[src/rtl/seq_divider.sv]
// Unsigned restoring divider, one quotient bit per clock.
//
// Ports:
//   clk, reset   - clock (rising edge) and asynchronous active-high reset
//   start        - request a division; accepted only when not busy
//   dividend     - WIDTH-bit unsigned operand, captured on an accepted start
//   divisor      - WIDTH-bit unsigned operand, captured on an accepted start
//   busy         - high during the WIDTH iteration cycles
//   done         - one-cycle pulse, quotient/remainder/div_by_zero valid
//   quotient     - result, held until the next completion
//   remainder    - result, held until the next completion
//   div_by_zero  - last accepted operation had divisor == 0
module seq_divider #(
  parameter int WIDTH = 32
) (
  input  logic             clk,
  input  logic             reset,
  input  logic             start,
  input  logic [WIDTH-1:0] dividend,
  input  logic [WIDTH-1:0] divisor,
  output logic             busy,
  output logic             done,
  output logic [WIDTH-1:0] quotient,
  output logic [WIDTH-1:0] remainder,
  output logic             div_by_zero
);

  localparam int CW = $clog2(WIDTH + 1);

  typedef enum logic [1:0] {
    IDLE,
    CALC,
    DONE
  } state_t;

  state_t           state_q, state_d;
  logic [WIDTH-1:0] divisor_q, divisor_d;
  logic [WIDTH-1:0] rem_q, rem_d;
  logic [WIDTH-1:0] quo_q, quo_d;
  logic [CW-1:0]    count_q, count_d;
  logic [WIDTH-1:0] quotient_q, quotient_d;
  logic [WIDTH-1:0] remainder_q, remainder_d;
  logic             dbz_q, dbz_d;

  logic [WIDTH:0]   partial;
  logic [WIDTH:0]   trial;
  logic [WIDTH-1:0] step_rem;
  logic [WIDTH-1:0] step_quo;

  always_ff @(posedge clk or posedge reset) begin
    if (reset) begin
      state_q     <= IDLE;
      divisor_q   <= '0;
      rem_q       <= '0;
      quo_q       <= '0;
      count_q     <= '0;
      quotient_q  <= '0;
      remainder_q <= '0;
      dbz_q       <= 1'b0;
    end else begin
      state_q     <= state_d;
      divisor_q   <= divisor_d;
      rem_q       <= rem_d;
      quo_q       <= quo_d;
      count_q     <= count_d;
      quotient_q  <= quotient_d;
      remainder_q <= remainder_d;
      dbz_q       <= dbz_d;
    end
  end

  always_comb begin
    // One restoring step. The extra MSB keeps the compare exact when the
    // shifted partial remainder reaches 2^WIDTH; trial[WIDTH] is the borrow.
    partial  = {rem_q, quo_q[WIDTH-1]};
    trial    = partial - {1'b0, divisor_q};
    step_rem = trial[WIDTH] ? partial[WIDTH-1:0] : trial[WIDTH-1:0];
    step_quo = {quo_q[WIDTH-2:0], ~trial[WIDTH]};

    state_d     = state_q;
    divisor_d   = divisor_q;
    rem_d       = rem_q;
    quo_d       = quo_q;
    count_d     = count_q;
    quotient_d  = quotient_q;
    remainder_d = remainder_q;
    dbz_d       = dbz_q;

    case (state_q)
      IDLE, DONE: begin
        state_d = IDLE;
        if (start) begin
          divisor_d = divisor;
          rem_d     = '0;
          quo_d     = dividend;
          count_d   = '0;
          dbz_d     = 1'b0;
          if (divisor == '0) begin
            // Zero divisor skips iteration and publishes results directly.
            state_d     = DONE;
            quotient_d  = '1;
            remainder_d = dividend;
            dbz_d       = 1'b1;
          end else begin
            state_d = CALC;
          end
        end
      end
      CALC: begin
        rem_d   = step_rem;
        quo_d   = step_quo;
        count_d = count_q + 1'b1;
        if (count_q == CW'(WIDTH - 1)) begin
          state_d     = DONE;
          quotient_d  = step_quo;
          remainder_d = step_rem;
        end
      end
      default: state_d = IDLE;
    endcase
  end

  assign busy        = (state_q == CALC);
  assign done        = (state_q == DONE);
  assign quotient    = quotient_q;
  assign remainder   = remainder_q;
  assign div_by_zero = dbz_q;

endmodule

[config.mk]
export PLATFORM = asap7
export DESIGN_NAME = seq_divider
export DESIGN_NICKNAME = d
export VERILOG_FILES = /design/src/rtl/seq_divider.sv
export SDC_FILE = /design/constraint.sdc
export NUM_CORES = 1
export LEC_CHECK = 0
export BUFFER_PORTS_ARGS = -buffer_cell BUFx2_ASAP7_75t_R
export CORE_UTILIZATION = 43
export CORNER = BC
export DETAILED_ROUTE_END_ITERATION = 8
export MAX_ROUTING_LAYER = M5
export SETUP_SLACK_MARGIN = 15.0
export SLEW_MARGIN = 0
export SYNTH_ARGS = -nofsm -noshare
export SYNTH_HDL_FRONTEND = slang
export SYNTH_SLANG_ARGS = --single-unit
[constraint.sdc]
# times in ps, capacitances in fF
create_clock -name clk -period 346 [get_ports clk]
set_input_delay 0 -clock clk [delete_from_list [all_inputs] [get_ports clk]]
set_output_delay 0 -clock clk [all_outputs]
set_load 1 [all_outputs]
==> results of run 1 <==
-- worst paths after layout --
check	startpoint	endpoint	slack (ps)	depth (start not counted)
max in group asynchronous	reset	quo_q[5]	255	7
hold reg to reg	quo_q[10]	quo_q[11]	38	1
hold / removal	dividend[11]	remainder[11]	3	6
min in group asynchronous	reset	quo_q[31]	11	7
setup / recovery	divisor_q[0]	remainder[19]	22	13
setup reg to reg	divisor_q[0]	remainder[19]	22	13
-- Yosys cell counts (all sizes together) (10+ instances only) --
cell type  number
AO21           46
OR4            14
OR2            37
OAI21          11
XNOR2          70
AND2           61
AND4           19
AOI21          67
AO22           13
OA211          60
OA21          114
INV           116
NAND2          73
OR3            40
AO32           34
AO221          18
AOI211         10
NOR2           16
BUF            75
AND3           62
DFFASRHQN     169
-- where the power goes --
group	switching, mW	internal, mW	leakage [nW]	total [mW]
Combinational	1.89	2.18	102	4.07
Sequential	0.367	1.27	20.3	1.64
Clock	0.309	0.338	4.50	0.647
Total	2.56	3.79	126	6.36
-- flip-flops by register name, indices dropped and copies added, names as in the netlist --
name,flops
remainder,32
divisor_q,32
quo_q,32
rem_q,32
quotient,32
state_q,2
count_q,6
div_by_zero,1
-- cells by family after synthesis --
family	synth area share
and+or+nand+nor	0.180
buffers and inverters	0.0665
AOI/OAI and AO/OA	0.290
DFF	0.385
xor gates and xnor gates	0.0712
adders and majority gates	0.00753
other	0.000263
-- worst reg2reg max path: cells and delay by family, from the launching register on --
family	cells	stage delay (ps)
adder cells (fa/ha/maj)	3	68
flip-flops	1	48
AO/OA/AOI/OAI	4	79
buffers and inverters	3	53
AND/OR/NAND/NOR	3	62
-- placed cells by master (no fill, tap or decap), types with 37 or more instances in the layout --
master / instances
OR2x2: 37
AND3x1: 62
BUFx2: 457
XNOR2x2: 49
AOI21x1: 67
AND2x2: 59
OA21x2: 114
NAND2x1: 71
AO21x1: 45
DFFASRHQNx1: 169
INVx1: 113
OA211x2: 60
OR3x1: 40
TIEHIx1: 169
-- through the flow --
stage / std cells / hold WS (ps) / cell area [sq um]
after floorplan: 1346 / 4.63 / 174
after global placement: 1585 / 17.3 / 186
after detailed placement: 1585 / 17.4 / 186
after CTS: 1938 / 0.0615 / 214
after global routing: 1942 / 0.250 / 215
final: 1942 / 3.50 / 215
-- cell type report --
type	instances	share of cell area
multi-input combinational	817	0.425
sequential	169	0.298
timing repair buffer	496	0.174
tie	169	0.0344
inverter	116	0.0239
tap	144	0.0195
clock buffer	20	0.0182
clock inverter	11	0.00672
-- routing by layer --
layer  up-vias  part of all wire  global-route usage
M3         910              0.48               0.229
M1        5189                 -                   -
M7           -                 0                   -
M2        7910              0.40               0.283
M5           0             0.026              0.0286
M4         109             0.091              0.0227
M6           0                 0                   -
-- repair_timing --
item	CTS	global route
cloned	0	0
gates resized for setup	2	5
setup buffers	0	3
hold buffers	322	1
hold endpoints to repair	151	1
endpoints found under the setup margin	22	43
pin swaps	0	2
==> flow_summary.yaml, run 1 <==
place:
  port_buffers: 133
  place_ws_ps: 9.55
  place_hpwl_um: 3150
  place.gp.congestion: 0.652
final_layout:
  final_util: 0.564
  nFillCells: 2124
  layout.nets: 1854
  antenna-diode-count: 0
  syn_to_final_growth_pct: 29.1
  regArea_sq_um: 64.1
  drive_gt1_frac: 0.498
  multiInputGateArea_sq_um: 91.4
route:
  dr.first_iter.drc_count: 325
  drt-m2-wl_um: 1790
  vias: 14100
  wl_m3_um: 2180
  ant_nets: 0
  wl_um: 4500
  wl_m4_um: 408
  wl_per_cell_um: 2.32
  dr.pass1.iters: 4
  remaining_drc_errors: 0
  vias_per_cell: 7.27
worst_setup_path:
  cp_slowest_cell: "DFFASRHQNx1"
  crit_fanout: 13
  crit_family: "compound AO/OA/AOI/OAI gates"
  path_buf_inv: 3
  path_cells: "INVx1, AND2x2, FAx1, MAJx2, MAJx2, AO21x2, AO221x2, AOI22x1, BUFx6f, AND4x1, NOR2x1, AOI22x1, BUFx2"
  critical_path_required_ps: 396
  cpPeakStageDelay_ps: 48
  cp-start-kind: "flop"
  criticalPathCategory: "flop to flop"
  end_kind: "flop"
  worst_ep_arrival_time_ps: 374
timing:
  worstMarginPinSlew_ps: 197
  finalCritPeriodShare: 0.937
  setup_viol: 0
  finalSetupTns_ps: 0
  report.final.hold_viol_count: 0
  finalMaxSlewViolations: 0
  fin_ws_ps: 21.9
  clock_skew_ps: 4.15
  period_minus_slack_ps: 324
  fmax_ghz: 3.09
  rsz0062_at_grt: "yes"
  slew_headroom: 0.383
global_routing:
  grt_pass1_wl_um: 6920
  overflow: 0
  grt_max_degree: 61
  grtUsageTotal: 0.150
  grt_pass1_vias: 12600
logic_synthesis:
  yosys.area.top_type_share: 0.385
  synth_cell_type_count: 44
  syn_inst: 1178
  syn-mean-instance-area_sq_um: 0.141
  synth_area_leader_cell: "DFFASRHQNx1"
  async_flop_share: 1.00
  synth_area_leaders: "DFFASRHQNx1 38%, OA21x2 7.0%, XNOR2x2 4.7%, AOI21x1 4.7%, OA211x2 4.2%"
  synth_seq_cells: 169
  syn_area_sq_um: 166
  synth_ff_type: "DFFASRHQNx1"
  yosys_warnings: 1
  ys_seq_area_frac: 0.385
power:
  ir_drop_v: 0.00793
  p_per_area_nw_per_um2: 29600
  p_leak_nw: 126
  fin_total_pwr_mw: 6.36
die:
  dieArea_sq_um: 470
  start_util: 0.437
  die_x_um: 21.7
  placementRows: 72
  core_sq_um: 381
  die_h_um: 21.7
  ioPinCount: 134
cts:
  cts.path.max_buffers: 2
  cts_tree: "built"
  insertion_delay_ps: 66
  htreeDepth: 4
  cts_root_buffer: "BUFx4"
  cts.sinks: 169
  cts_made_buffers: 17
  clk_pin_slew_worst_paths_ps: 14
hold_path:
  worstHoldPathType: "primary input to flop"
status:
  status: "finished clean"
flow_run:
  maxCapViolCount: 0
No activity file was read; power rests on OpenSTA's default activity.
==> run 2, diff against run 1 <==
CORE_MARGIN = 1.2   (was not set)
MAX_ROUTING_LAYER = not set   (was M5)
==> flow_summary.yaml, run 2 (same netlist as run 1, synthesis figures left out) <==
cts:
  cts_made_buffers: 17
  htreeDepth: 4
  insertion_delay_ps: 67
  cts.path.max_buffers: 2
  clk_pin_slew_worst_paths_ps: 14
  cts.sinks: 169
  cts_root_buffer: "BUFx4"
  cts_tree: "built"
place:
  place_hpwl_um: 3200
  dp.cells: 1582
  port_buffers: 133
  place.gp.congestion: 0.599
  placed_area_sq_um: 185
global_routing:
  grt_pass1_vias: 12300
  grt_pass1_wl_um: 6790
  grtUsageTotal: 0.111
  overflow: 0
  grt_max_degree: 67
power:
  p_sw_frac: 0.404
  p_sw_mw: 2.56
  clockPowerShare: 0.107
  ir_drop_v: 0.00781
  seqPwrFrac: 0.259
  p_leak_nw: 125
  p_per_area_nw_per_um2: 29600
  p_comb_frac: 0.634
  internal_power_mw: 3.78
route:
  vias_per_cell: 7.25
  dr.first_iter.drc_count: 386
  wl_um: 4460
  dr.pass1.iters: 4
  ant_nets: 0
  remaining_drc_errors: 0
  wl_per_cell_um: 2.31
  vias: 14000
worst_setup_path:
  critical_path_required_ps: 404
  reg2reg_to: "rem_q[30]"
  reg2reg_from: "divisor_q[0]"
  cpPeakStageDelay_ps: 49
  timing.critical_path.mode_cell: "MAJx2"
  cp-start-kind: "flop"
  criticalPathCategory: "flop to flop"
  crit_fanout: 13
  path_cells: "INVx1, AND2x2, FAx1, MAJx2, MAJx2, AO21x2, AO221x2, AO21x1, BUFx3, AO221x1, XNOR2x1, AO32x1"
  end_kind: "flop"
  worstRegToRegCells: 12
  rrSetupSlack_ps: 19
  cp_slowest_cell: "DFFASRHQNx1"
  worst_ep_arrival_time_ps: 385
die:
  die_h_um: 22.1
  start_util: 0.437
  placementRows: 72
  ioPinCount: 134
  dieArea_sq_um: 487
  die_x_um: 22.1
  core_sq_um: 381
timing:
  rsz0062_at_grt: "yes"
  report.final.hold_viol_count: 0
  fmax_ghz: 3.06
  clock_skew_ps: 5.83
  slew_headroom: 0.370
  finalSetupTns_ps: 0
  period_minus_slack_ps: 327
  finalMaxSlewViolations: 0
  worstMarginPinSlew_ps: 202
  finalCritPeriodShare: 0.944
  setup_viol: 0
flow_run:
  maxCapViolCount: 0
status:
  status: "finished clean"
final_layout:
  drive_gt1_frac: 0.494
  nFillCells: 2086
  antenna-diode-count: 0
  layout.nets: 1841
  final_cell_mix: "448 x BUFx2, 169 x DFFASRHQNx1, 169 x TIEHIx1"
  layoutNonFillerInstCount: 1930
  final_common_cell: "BUFx2"
  syn_to_final_growth_pct: 28.8
  fin_area_sq_um: 214
hold_path:
  hold_depth: 6
  worstHoldPathType: "primary input to flop"
  min_to: "remainder[26]"
  worstHoldStart: "dividend[26]"
## run 2: changes by cell type in the layout (fill, tap and decap cells not counted), sizes merged
cell	previous run	this run
BUF	516	503
CKINVDC	2	4
INV	125	124
## run 2: worst max-delay path by stage
stage | from | end | slack, ps | cells past startpoint
2_1_floorplan | divisor_q[0] | rem_q[3] | 22 | 14
3_3_place_gp | divisor_q[0] | rem_q[30] | 21 | 12
3_5_place_dp | divisor_q[0] | rem_q[30] | 17 | 12
4_1_cts | divisor_q[0] | rem_q[30] | 16 | 12
5_1_grt | divisor_q[0] | remainder[19] | 14 | 13
6_report | divisor_q[0] | rem_q[30] | 19 | 12
## run 2: power by group through the flow
stage	clock (mW)	sequential [mW]	combinational, mW
after floorplan	0	1.57	3.33
after global placement	0	1.66	3.76
after detailed placement	0	1.66	3.78
after CTS	0.682	1.64	3.98
after global routing	0.705	1.67	4.18
final	0.677	1.64	4.02
## run 2: through the flow
stage / util / hold WS [ps] / setup slack (ps) / total power, mW
after detailed placement: 0.486 / 17.4 / 16.9 / 5.43
after global placement: 0.486 / 17.4 / 21.0 / 5.42
after CTS: 0.562 / 0.703 / 16.3 / 6.31
final: 0.563 / 2.46 / 19.5 / 6.34
after global routing: 0.563 / 0.332 / 14.0 / 6.55
after floorplan: - / 4.63 / 22.1 / 4.91
## run 2: repair_timing
action / in CTS / in global routing
hold buffers: 315 / 0
setup buffers: 0 / 1
endpoints found under the hold margin: 150 / 0
gates resized for setup: 1 / 2
setup endpoints to repair: 7 / 24
pin swaps: 0 / 0
## run 2: critical path: cells and delay by family (launching register included)
kind                       cells  cell delay (ps)
AOI/OAI and AO/OA              5              127
adders and majority gates      3               67
DFF                            1               49
buffers and inverters          2               37
and+or+nand+nor                1               18
xor gates and xnor gates       1               17
## run 2: area by class of cell
class	instances	area, sq um	area share
clock buffers	20	4.01	0.0187
clock inverters	12	2.07	0.00966
inverters	116	5.13	0.0239
multi-input cells	817	91.4	0.426
flip-flops and latches	169	64.1	0.299
well taps	144	4.20	0.0196
tie cells	169	7.39	0.0345
repair buffers	483	36.1	0.169
## run 2: layer usage
layer  track usage  vias up  wire [um]
M3           0.219      886       2150
M1               -     5162          -
M2           0.278     7854       1800
M6               0        0          0
M4          0.0231       98        413
M7               0        -          0
M5          0.0226        0        102
